File: config.mk
export PLATFORM = ihp-sg13g2
export DESIGN_NAME = bmp_binarize_ctrl
export DESIGN_NICKNAME = d
export VERILOG_FILES = /design/src/rtl/bmp_binarize_ctrl.sv
export SDC_FILE = /design/constraint.sdc
export NUM_CORES = 1
export LEC_CHECK = 0
export BUFFER_PORTS_ARGS = -buffer_cell sg13g2_buf_2
export CORE_UTILIZATION = 40
export DETAILED_ROUTE_END_ITERATION = 8
export SLEW_MARGIN = 20
export SYNTH_ARGS = -nofsm -noshare
export SYNTH_HDL_FRONTEND = slang
export SYNTH_SLANG_ARGS = --single-unit
File: constraint.sdc
create_clock -name clk -period 1.8 [get_ports clk]
set_input_delay 0 -clock clk [delete_from_list [all_inputs] [get_ports clk]]
set_output_delay 0 -clock clk [all_outputs]
set_load 0.01 [all_outputs]
File: src/rtl/bmp_binarize_ctrl.sv
// bmp_binarize_ctrl: in-place binarizer for a 24-bit BMP held in a dual-port RAM.
// Define BIN_WHITE_CNT_EN to add the white_cnt output (number of pixels written as 8'hFF).
`ifndef BYTE_WIDTH
`define BYTE_WIDTH 8
`endif
`ifndef ADDR_WIDTH
`define ADDR_WIDTH 20
`endif
`ifndef BMP_TOTAL_SIZE
`define BMP_TOTAL_SIZE 786486
`endif

module bmp_binarize_ctrl #(
  parameter int DATA_START = 54,
  parameter int DATA_END   = `BMP_TOTAL_SIZE
) (
  input  logic                     clk,
  input  logic                     rst_n,
  input  logic                     start,
  input  logic [`BYTE_WIDTH-1:0]   thr,
  output logic                     busy,
  output logic                     done,
  output logic                     RAM_ren1,
  output logic                     RAM_wen1,
  output logic [`ADDR_WIDTH-1:0]   RAM_addr1,
  output logic [`BYTE_WIDTH-1:0]   RAM_D1,
  input  logic [`BYTE_WIDTH-1:0]   RAM_Q1,
  output logic                     RAM_ren2,
  output logic                     RAM_wen2,
  output logic [`ADDR_WIDTH-1:0]   RAM_addr2,
  output logic [`BYTE_WIDTH-1:0]   RAM_D2
`ifdef BIN_WHITE_CNT_EN
  ,
  output logic [`ADDR_WIDTH-1:0]   white_cnt
`endif
);
  localparam int AW = `ADDR_WIDTH;
  localparam int BW = `BYTE_WIDTH;
  localparam int SW = BW + 2;
  localparam bit EMPTY = (DATA_END - DATA_START) < 3;
  localparam logic [AW:0] END_X = (AW+1)'(DATA_END);
  localparam logic [AW-1:0] P0 = AW'(DATA_START);

  typedef enum logic [3:0] {IDLE, RD0, RD1, RD2, RD3, CMP, WR0, WR1, WR2, DONE} state_t;
  state_t state;

  logic [AW-1:0] p;
  logic [SW-1:0] sum;
  logic [BW-1:0] thr_l;
  logic [SW-1:0] sum_q;
  logic [SW-1:0] thr3;
  logic [BW-1:0] pix;
  logic          last;

  assign RAM_wen1 = 1'b0;
  assign RAM_ren2 = 1'b0;
  assign RAM_D1   = '0;

  always_comb begin
    sum_q = sum + SW'(RAM_Q1);
    thr3  = {2'b00, thr_l} * SW'(3);
    pix   = (sum >= thr3) ? {BW{1'b1}} : {BW{1'b0}};
    // p still points at the pixel just written, so the next one must fit in p+3..p+5
    last  = ({1'b0, p} + (AW+1)'(6)) > END_X;
  end

  always_ff @(posedge clk or negedge rst_n) begin
    if (!rst_n) begin
      state     <= IDLE;
      p         <= P0;
      sum       <= '0;
      thr_l     <= '0;
      busy      <= 1'b0;
      done      <= 1'b0;
      RAM_ren1  <= 1'b0;
      RAM_addr1 <= '0;
      RAM_wen2  <= 1'b0;
      RAM_addr2 <= '0;
      RAM_D2    <= '0;
`ifdef BIN_WHITE_CNT_EN
      white_cnt <= '0;
`endif
    end else begin
      case (state)
        IDLE: if (start) begin
          thr_l <= thr;
          p     <= P0;
          sum   <= '0;
          busy  <= 1'b1;
`ifdef BIN_WHITE_CNT_EN
          white_cnt <= '0;
`endif
          if (EMPTY) begin
            state <= DONE;
            done  <= 1'b1;
          end else begin
            state     <= RD0;
            RAM_ren1  <= 1'b1;
            RAM_addr1 <= P0;
          end
        end
        RD0: begin
          RAM_addr1 <= p + AW'(1);
          state     <= RD1;
        end
        RD1: begin
          sum       <= sum_q;
          RAM_addr1 <= p + AW'(2);
          state     <= RD2;
        end
        RD2: begin
          sum   <= sum_q;
          state <= RD3;
        end
        RD3: begin
          sum      <= sum_q;
          RAM_ren1 <= 1'b0;
          state    <= CMP;
        end
        CMP: begin
          RAM_wen2  <= 1'b1;
          RAM_addr2 <= p;
          RAM_D2    <= pix;
`ifdef BIN_WHITE_CNT_EN
          if (pix[0]) white_cnt <= white_cnt + AW'(1);
`endif
          state <= WR0;
        end
        WR0: begin
          RAM_addr2 <= p + AW'(1);
          state     <= WR1;
        end
        WR1: begin
          RAM_addr2 <= p + AW'(2);
          state     <= WR2;
        end
        WR2: begin
          RAM_wen2 <= 1'b0;
          sum      <= '0;
          p        <= p + AW'(3);
          if (last) begin
            state <= DONE;
            done  <= 1'b1;
          end else begin
            state     <= RD0;
            RAM_ren1  <= 1'b1;
            RAM_addr1 <= p + AW'(3);
          end
        end
        DONE: begin
          done  <= 1'b0;
          busy  <= 1'b0;
          state <= IDLE;
        end
        default: state <= IDLE;
      endcase
    end
  end
endmodule
Yosys cells after proc, flatten, opt, wreduce, memory -nomap -nowiden
Cells that the tools add are included.
W data, S select, Z words.

storage, ports and cells
  flip-flop bits (word level) = 94
  bits of input ports = 19
  output and inout bits = 62
  word-level logic and storage cells = 66

operators by class
  $add $sub $neg = 5
  multiply operators = 1
  magnitude comparators = 2
  equality and inequality tests = 12
  mux-type cells = 18
  reduce and logical (&&, ||, !) cells = 17

operators with widths
  operator                 count
  $pmux W20 S4             1
  $pmux W20 S3             1
  $add A20 B2 Y20 const B  2
  $mux W20                 2
  $pmux W20 S2             1
  $pmux W4 S9              1
  $pmux W10 S3             1
  $add A20 B3 Y21 const B  1
  $gt A21 B20 Y1 const B   1
  $add A20 B1 Y20 const B  1
  $eq A4 B3 Y1 const B     4
  $add A10 B8 Y10          1
  $ge A10 B10 Y1           1
  $mul A8 B2 Y10 const B   1
  $mux W10                 1
  $reduce_and A2 Y1        5
  $reduce_bool A3 Y1       3
  $eq A4 B2 Y1 const B     2
  $eq A4 B4 Y1 const B     2
  $mux W4                  2
  $mux W8                  1
  $reduce_bool A2 Y1       4
  $ne A2 B2 Y1 const B     3
  $pmux W1 S2              3
  other kinds (7)          10

Depth between registers and ports, before layout
Gate-level depths: netlist of run 1.

  word-level depth = 4
  gate-level depth with buffers = 14
  gate-level depth less buffers = 8

Worst setup path after synthesis of run 1
No wires, ideal clock.

  path kind = flip-flop to flip-flop
  start point = reg p[15]
  end point = reg RAM_addr1[16]
  setup time = 0.122 ns
  arrival = 1.488 ns
  data required time = 1.678 ns
  setup slack = 0.190 ns
  cell stages (with the launch flop) = 15
  buffers on the path = 6
  cells stage by stage = dfrbpq_1 buf_8 and4_1 buf_8 nand3_1 buf_4 nor2_1 o21ai_1 a221oi_1 o21ai_1 buf_4 nand2_2 buf_8 buf_16 mux2_1

on the way
  cells in the longest elaborated chain, start to end = 4
  elaborated cells on any way between the ends = 9
  classes of those cells = add/sub: 4; order compare: 1; eq/ne: 1; mux: 2; reduce/logical: 1

ends and longest elaborated chain
  element                             RTL line  source
  start: declaration                  47        logic [AW-1:0] p;
  start signal: assignment            140       p <= p + AW'(3);
  $add A20 B3 Y21                     64        last = ({1'b0, p} + (AW+1)'(6)) > END_X;
  $gt A21 B20 Y1                      64
  $ne A2 B2 Y1 (no source line)       -
  $reduce_and A3 Y1 (no source line)  -
  end signal: assignment              103       RAM_addr1 <= p + AW'(1);
  end signal: assignment              108       RAM_addr1 <= p + AW'(2);
  end signal: assignment              147       RAM_addr1 <= p + AW'(3);
  end: declaration                    25        output logic [`ADDR_WIDTH-1:0] RAM_addr1,

Parallel ways exist; a longest one is shown, timed or not. The select of a mux whose other input is x is not followed.
A chain may end at the register's enable or synchronous reset.

Worst setup path in the final report of run 1
  start point = reg p[1]
  end point = reg RAM_addr1[14]

Same word-level chain as after synthesis.

==> impl_metrics.toml, run 1 <==
[run_status]
status = "finished with violations"
violations = "fanout limit"

[cells_and_area]
drive_gt1_share_pct = 11.8
ff_latch_area_um2 = 4260
multi_input_area_um2 = 5890
design_area_um2 = 13000
antenna_cells = 0
final_cell_mix = "buf_1 (106), o21ai_1 (105), dfrbpq_1 (87)"
layout.nets = 964
stdcell_count = 952
fill_cells = 1699
layout_commonest_cell = "buf_1"
final_core_util_pct = 46.7
layout-area-overhead-vs-synth_pct = 15.0

[sta]
tightestPinTransition_ps = 437
slew_headroom_pct = 82.6
drv_fanout = 1
fmax_mhz = 583
period_needed_ps = 1720
whs_ps = 12.5
finClkSkew_ps = 4.66
final_hold_viol_count = 0
slew_viol_final = 0
setup_viol_count_final = 0
fin_crit_sh_pct = 95.3
fin_tns_setup_ps = 0
setup_ws_ps = 84.2

[yosys]
synth_cell_type_count = 37
synth_ff_type = "dfrbpq_1"
ys_seq_area_share_pct = 37.6
synthesis.area_um2 = 11300
synth-seq-cells = 87
postSynthCellCount = 812
synth_area_per_cell_um2 = 14.0
synth_warnings = 1

[route]
drtPass1Iterations = 5
wl_per_cell_um = 26.2
drc_errors = 0
metal2_length_mm = 12.5
routed-wl-metal4_um = 750
drt-initial-drc-count = 359
wl_mm = 24.9
via_per_inst = 6.30
routed-wl-metal3_mm = 11.7
num_vias = 6000
ant_nets = 0

[global_routing]
grt_pass1_wl_mm = 38.1
grt_antenna_before_repair = 0
grt_use_metal3_pct = 13.3
globalRoute.busiestLayer = "Metal2"
grt-ovfl-total = 0
metal2_usage_pct = 19.3
metal4_usage_pct = 0.0861
grt_use_total_pct = 8.00
first_global_vias = 5890
grt_max_degree = 17

[die]
fp.dieH_um = 203
io-pin-count = 81
die_width_um = 203
n_tap_cell = 0
coreArea_um2 = 27900
rows = 44
dieArea_um2 = 41300
initial_core_util_pct = 40.6

[clock_tree]
cts_tree = "built"
clk_path_buf_depth = 2
clk_pin_slew_worst_paths_ps = 30
cts_buffers = 17
clk_latency_ps = 300
root_buffer = "buf_8"
cts_sinks = 87
htreeDepth = 4

[worst_setup_path]
critPathSlowestCell = "or3_2"
cp.arrival_ps = 1900
worstPathRequired_ps = 1980
rrSetupSlack_ps = 80
cp.depth = 10
reg2reg_depth = 10
critPathBufInv = 2
cp-end-kind = "flop"
critPathKind = "flop to flop"
cp_max_fo = 8
crit_chain = "buf_1 > nor2b_1 > or3_2 > nor3_2 > buf_1 > nand4_1 > o21ai_1 > a22oi_1 > o21ai_1 > mux2_1"
crit_path_max_incr_delay_ps = 260
worstSetupStartpointType = "flop"
cpLargestDelayFamily = "simple AND/OR/NAND/NOR gates"

[power]
p_leak_nw = 1010
p_per_area_nw_per_um2 = 355
max-vdd-ir-drop_mv = 5.06
power_mw = 4.63

[placement]
routabilityCongestion = 0.506
dp.cells = 908
io_buffer_count = 70
pre_cts_ws_ps = 134
postPlaceCellArea_um2 = 12000
place_hpwl_mm = 19.7

[hold_path]
hold_path_depth = 4
hp-class = "input pin to flop"

[run]
drv_cap = 0
sequential cells by signal (all words and copies together), names as in the netlist:
name and cells:
RAM_addr1 20, done 1, state 4, p 20
thr_l 8, sum 10, RAM_addr2 20, RAM_wen2 1
RAM_ren1 1, RAM_D2 1, busy 1
kinds of logic after synthesis:
group | count (synthesis) | share of synthesized area [%]
simple gates | 289 | 22.3
compound gates | 229 | 20.2
buf+inv | 142 | 10.5
flops | 87 | 37.6
mux | 34 | 5.44
xor+xnor | 30 | 3.84
other cells | 1 | 0.0640
power breakdown:
group / total (mW) / switching [mW] / internal (mW)
clock network: 1.98 / 0.629 / 1.35
logic: 0.116 / 0.0648 / 0.0513
registers: 2.54 / 0.00750 / 2.53
timing repair:
action | 4_1_cts | 5_1_grt
setup buffers | 0 | 4
endpoints found under the setup margin | 0 | 19
resized for setup | 0 | 3
endpoints found under the hold margin | 14 | 0
hold buffers | 14 | 0
final timing paths:
path                                           start                         to
min in group asynchronous                      rst_n  RAM_addr2[16]$_DFFE_PN0P_
max in group asynchronous                      rst_n       thr_l[1]$_DFFE_PN0P_
min                                        RAM_Q1[3]         sum[3]$_DFFE_PN0P_
max reg2reg                         p[1]$_DFFE_PN1P_  RAM_addr1[14]$_DFFE_PN0P_
max                                 p[1]$_DFFE_PN1P_  RAM_addr1[14]$_DFFE_PN0P_
min reg2reg                RAM_addr2[12]$_DFFE_PN0P_  RAM_addr2[12]$_DFFE_PN0P_
synthesized netlist by cell type, types with 10 or more instances:
library cell  count  area share, %
nand2_1          80            5.1
and2_1           13            1.0
buf_1            73            4.7
xor2_1           12            1.5
a22oi_1          44            4.2
xnor2_1          18            2.3
o21ai_1         105            8.4
inv_1            47            2.3
nand3_1          35            2.8
a21o_1           21            2.4
a21oi_1          49            3.9
buf_8            10            2.1
nor3_1           18            1.4
a221oi_1         10            1.3
dfrbpq_1         87             38
or2_1            11           0.88
nand2b_1         14            1.1
nand4_1          13            1.2
nor2b_1          12           0.96
mux2_1           34            5.4
nor2_1           57            3.6
metal layers:
metal   part of all wire (%)  up-vias
Metal1                     -     3118
Metal2                    50     2741
Metal3                    47      141
Metal4                   3.0        0
Metal5                     0        -
worst min-delay path, delay by kind of cell:
family | cells | cell delay (ps)
xor+xnor | 1 | 90
simple gates | 2 | 110
buf+inv | 1 | 70
final cells by class:
cell class / instances / area share [%]
Clock buffer: 17 / 5.75
Clock inverter: 9 / 0.376
Inverter: 47 / 1.96
Multi-Input combinational cell: 582 / 45.1
Sequential cell: 87 / 32.7
Tie cell: 10 / 0.557
Timing Repair Buffer: 200 / 13.5
No activity file was read; power rests on OpenSTA's default activity.
==> run 2, diff against run 1 <==
--- a/config.mk
+++ b/config.mk
@@ -6,6 +6,7 @@
 export NUM_CORES = 1
 export LEC_CHECK = 0
 export BUFFER_PORTS_ARGS = -buffer_cell sg13g2_buf_2
+export CORE_MARGIN = 35
 export CORE_UTILIZATION = 40
 export DETAILED_ROUTE_END_ITERATION = 8
 export SLEW_MARGIN = 20
==> run 2 against run 1 <==
Compared with the run above:
- the run still ends with fanout limit unresolved
- flip-flop and latch count did not move
- largest power group unchanged
- final cell count rose by 1.4%
- clock power barely moved
==> impl_metrics.toml, run 2 (synthesis results as in run 1) <==
[sta]
slew_viol_final = 0
fin_crit_sh_pct = 91.3
tightestPinTransition_ps = 446
rsz0062_at_grt = "yes"
slew_headroom_pct = 82.2
finClkSkew_ps = 6.90
final_hold_viol_count = 0
period_needed_ps = 1640
fmax_mhz = 609
drv_fanout = 1
setup_viol_count_final = 0

[cells_and_area]
layout-area-overhead-vs-synth_pct = 15.7
layout_commonest_cell = "buf_1"
drive_gt1_share_pct = 11.0
layout.nets = 977
reg.largest.list = "RAM_addr1: 20 flops, RAM_addr2: 20 flops, p: 20 flops"
fill_cells = 1639
antenna_cells = 0
final_cell_mix = "buf_1 (122), o21ai_1 (105), dfrbpq_1 (87)"
final_core_util_pct = 48.0

[route]
drt-initial-drc-count = 305
wl_mm = 27.4
ant_nets = 0
highest_layer = "Metal4"
via_per_inst = 6.42
drtPass1Iterations = 5
wl_per_cell_um = 28.4
metal2_length_mm = 13.3
num_vias = 6192
routed-wl-metal3_mm = 13.2
routed-wl-metal4_um = 974
drc_errors = 0

[worst_setup_path]
reg2reg_depth = 9
cp.arrival_ps = 1830
rrSetupSlack_ps = 160
cp_max_fo = 6
r2r-end = "RAM_addr1[5]$_DFFE_PN0P_"
cp-end-kind = "flop"
worstReg2RegStart = "p[13]$_DFFE_PN0P_"
worstSetupStartpointType = "flop"
critPathLaunch = "p[13]$_DFFE_PN0P_"
critPathKind = "flop to flop"
worstPathRequired_ps = 1980

[die]
coreArea_um2 = 27300
fp.dieH_um = 238
die_width_um = 238
dieArea_um2 = 56800
initial_core_util_pct = 41.5
rows = 43
n_tap_cell = 0
io-pin-count = 81

[power]
max-vdd-ir-drop_mv = 15.2
swShare_pct = 15.4
p_per_area_nw_per_um2 = 354
p_int_mw = 3.92
p_leak_nw = 964
pwr-share-seq_pct = 54.6
power.switching_mw = 0.716
clock_power_share_pct = 42.8
pwr-share-comb_pct = 2.6
power_mw = 4.64

[clock_tree]
cts_sinks = 87
clk_path_buf_depth = 2
cts_buffers = 17
htreeDepth = 4
clk_latency_ps = 300
clk_pin_slew_worst_paths_ps = 30
root_buffer = "buf_8"
cts_tree = "built"

[placement]
io_buffer_count = 70
routabilityCongestion = 0.511
place_hpwl_mm = 21.7

[global_routing]
grt_max_degree = 17
grt-ovfl-total = 0
grt_pass1_wl_mm = 41.5
grt_use_total_pct = 6.27
grt_antenna_before_repair = 0
first_global_vias = 6177

[run]
drv_cap = 0

[hold_path]
hp-class = "input pin to flop"
whs_endpoint = "sum[7]$_DFFE_PN0P_"
min_from = "RAM_Q1[6]"
hold_path_depth = 4

[run_status]
violations = "fanout limit"
status = "finished with violations"
[run 2: cell types whose count changed in the layout (fill, tap and decap cells not counted), sizes merged]
| cell | change |
|---|---|
| buf | +12 |
| dlygate4sd3 | +1 |
[run 2: per-layer routing]
layer,track usage [%],vias up
Metal4,0.104,0
Metal5,0,-
Metal3,11.1,161
Metal1,-,3148
Metal2,14.2,2883
[run 2: layout make-up]
class | count | area, µm² | area share, %
tie | 10 | 72.6 | 0.553
multi-input combinational | 582 | 5880 | 44.9
sequential | 87 | 4260 | 32.5
timing repair buffer | 213 | 1850 | 14.1
clock inverter | 9 | 49.0 | 0.373
inverter | 47 | 256 | 1.95
clock buffer | 17 | 749 | 5.71
[run 2: worst max path at each step]
stage / end / slack (ps) / cells after the start
2_1_floorplan: RAM_addr1[16]$_DFFE_PN0P_ / 190 / 14
6_report: RAM_addr1[5]$_DFFE_PN0P_ / 160 / 9
4_1_cts: sum[9]$_DFFE_PN0P_ / 70 / 8
3_3_place_gp: sum[9]$_DFFE_PN0P_ / 110 / 8
5_1_grt: RAM_addr1[5]$_DFFE_PN0P_ / -3 / 9
3_5_place_dp: sum[9]$_DFFE_PN0P_ / 90 / 8
[run 2: power groups by stage]
stage | combinational [mW] | clock, mW | sequential (mW)
global route | 0.131 | 2.08 | 2.54
finish | 0.119 | 1.99 | 2.54
CTS | 0.117 | 2.01 | 2.53
floorplan | 0.0427 | 0 | 2.56
global placement | 0.0940 | 0 | 2.56
detailed placement | 0.0965 | 0 | 2.56
[run 2: per-stage QoR]
stage / setup slack [ps] / setup TNS (ps) / hold slack [ps] / cells / instance area [µm²]
3_3_place_gp: 111 / 0 / 196 / 916 / 12000
3_5_place_dp: 94.7 / 0 / 195 / 916 / 12000
5_1_grt: -3.00 / -3.00 / 25.6 / 965 / 13100
6_report: 157 / 0 / 31.5 / 965 / 13100
2_1_floorplan: 190 / 0 / 97.0 / 821 / 11400
4_1_cts: 67.7 / 0 / 8.95 / 957 / 13000
[run 2: worst max-delay path, stage by stage (launching register included)]
cell,delay (ps)
dfrbpq_1,230
and4_1,200
nand3_1,130
buf_1,110
nor4_2,110
o21ai_1,100
o21ai_1,180
buf_4,180
mux2_1,170
a21o_1,120
[run 2: repair_timing]
item                       in CTS  in global routing
resized for setup               0                  3
hold endpoints to repair       16                  0
setup buffers                   0                  8
hold buffers                   15                  0
setup endpoints to repair       0                 18
==> run 3, diff against run 2 <==
==> constraint.sdc (replaced) <==
create_clock -name clk -period 1.9 [get_ports clk]
set_input_delay 0 -clock clk [delete_from_list [all_inputs] [get_ports clk]]
set_output_delay 0 -clock clk [all_outputs]
set_load 0.01 [all_outputs]
==> run 3 against run 2 <==
Compared with the run above:
- the run still ends with fanout limit unresolved
- worst setup slack got worse by 12 ps
- sequential share of layout area up 0.31 points
- core utilization shrank 0.46 points
- non-clock buffer count down 15
- critical endpoint unchanged
- largest cell class unchanged
- highest routed layer is now Metal5
==> impl_metrics.toml, run 3 (synthesis results as in run 1) <==
[run_status]
status = "finished with violations"
violations = "fanout limit"

[route]
wl_mm = 26.5
drc_errors = 0
ant_nets = 0
drt-initial-drc-count = 479
num_vias = 6169
wl_per_cell_um = 27.9
via_per_inst = 6.49
drtPass1Iterations = 6

[cells_and_area]
antenna_cells = 0
design_area_um2 = 13000
reg.largest.list = "RAM_addr1: 20 flops, RAM_addr2: 20 flops, p: 20 flops"
layout.nets = 962
drive_gt1_share_pct = 11.4
final_core_util_pct = 47.6
layout_commonest_cell = "o21ai_1"
stdcell_count = 950
final_cell_mix = "o21ai_1 (105), buf_1 (103), dfrbpq_1 (87)"
layout-area-overhead-vs-synth_pct = 14.6

[global_routing]
grt_antenna_before_repair = 0
first_global_vias = 6094
globalRoute.busiestLayer = "Metal2"
grt_max_degree = 17
metal2_usage_pct = 13.8
grt_use_total_pct = 6.10
metal4_usage_pct = 0
grt_use_metal3_pct = 10.8
grt_pass1_wl_mm = 40.6
grt-ovfl-total = 0

[clock_tree]
cts_sinks = 87
clk_pin_slew_worst_paths_ps = 30
htreeDepth = 4
cts_tree = "built"
cts_buffers = 17
clk_path_buf_depth = 2
clk_latency_ps = 300
root_buffer = "buf_8"

[power]
p_per_area_nw_per_um2 = 336
p_leak_nw = 970
max-vdd-ir-drop_mv = 16.5
power_mw = 4.37

[worst_setup_path]
critPathSlowestCell = "dfrbpq_1"
crit_chain = "nand2_1 > nand3_1 > nor4_2 > or4_1 > a221oi_1 > o21ai_1 > buf_2 > mux2_1 > a21o_1"
cp_max_fo = 6
critPathBufInv = 1
cp-end-kind = "flop"
cp.arrival_ps = 1940
crit_path_max_incr_delay_ps = 230
critPathLaunch = "p[1]$_DFFE_PN1P_"
worstPathRequired_ps = 2080
critPathKind = "flop to flop"
worstReg2RegStart = "p[1]$_DFFE_PN1P_"
cpLargestDelayFamily = "simple AND/OR/NAND/NOR gates"
worstSetupStartpointType = "flop"

[sta]
finClkSkew_ps = 2.07
final_hold_viol_count = 0
fin_tns_setup_ps = 0
setup_ws_ps = 145
whs_ps = 45.4
setup_viol_count_final = 0
fmax_mhz = 570
tightestPinTransition_ps = 429
fin_crit_sh_pct = 92.4
drv_fanout = 1
slew_viol_final = 0
rsz0062_at_grt = "no"
period_needed_ps = 1760
slew_headroom_pct = 82.9

[placement]
pre_cts_ws_ps = 143
routabilityCongestion = 0.510
dp.cells = 907
postPlaceCellArea_um2 = 11900
io_buffer_count = 70
place_hpwl_mm = 20.9

[hold_path]
min_from = "RAM_Q1[6]"
hp-class = "input pin to flop"

[die]
dieArea_um2 = 56800
initial_core_util_pct = 41.5
coreArea_um2 = 27300
rows = 43
fp.dieH_um = 238
io-pin-count = 81
die_width_um = 238
n_tap_cell = 0

[run]
drv_cap = 0
==> run 3: cell types whose count changed in the layout (fill, tap and decap cells not counted), sizes merged <==
cell / delta
dlygate4sd3: +1
buf: -16
==> run 3: path summary, 6_finish.rpt <==
kind,end,slack (ps),cells past startpoint
min in group asynchronous,RAM_addr1[19]$_DFFE_PN0P_,320,2
min reg2reg,RAM_addr2[0]$_DFFE_PN0P_,290,2
max reg2reg,RAM_addr1[5]$_DFFE_PN0P_,140,9
max in group asynchronous,p[4]$_DFFE_PN1P_,1090,4
min,sum[6]$_DFFE_PN0P_,50,4
max,RAM_addr1[5]$_DFFE_PN0P_,140,9
==> run 3: area by class of cell <==
type	count	area, µm²
Fill cell	1649	14300
Timing Repair Buffer	198	1730
Multi-Input combinational cell	582	5870
Clock inverter	9	49.0
Sequential cell	87	4260
Clock buffer	17	749
Inverter	47	256
Tie cell	10	72.6
==> run 3: report_power, final <==
part / switching [mW] / internal, mW / total, mW
clock network: 0.582 / 1.27 / 1.86
logic: 0.0627 / 0.0496 / 0.112
registers: 0.00650 / 2.40 / 2.40
total: 0.651 / 3.72 / 4.37
==> run 3: tightest hold or removal path: cells and delay by family <==
| kind | cells | cell delay, ps |
|---|---|---|
| xor+xnor | 1 | 110 |
| buf+inv | 1 | 90 |
| compound gates | 1 | 70 |
| simple gates | 1 | 40 |
==> run 3: repair_timing <==
action / 4_1_cts / 5_1_grt
hold buffers: 16 / 0
resized for setup: 0 / 3
hold endpoints to repair: 19 / 0
setup endpoints to repair: 0 / 13
setup buffers: 0 / 1
==> run 3: routing by layer <==
| layer | up-vias | wire length (µm) |
|---|---|---|
| Metal1 | 3113 | - |
| Metal2 | 2848 | 12600 |
| Metal3 | 200 | 12800 |
| Metal4 | 8 | 932 |
| Metal5 | - | 69 |
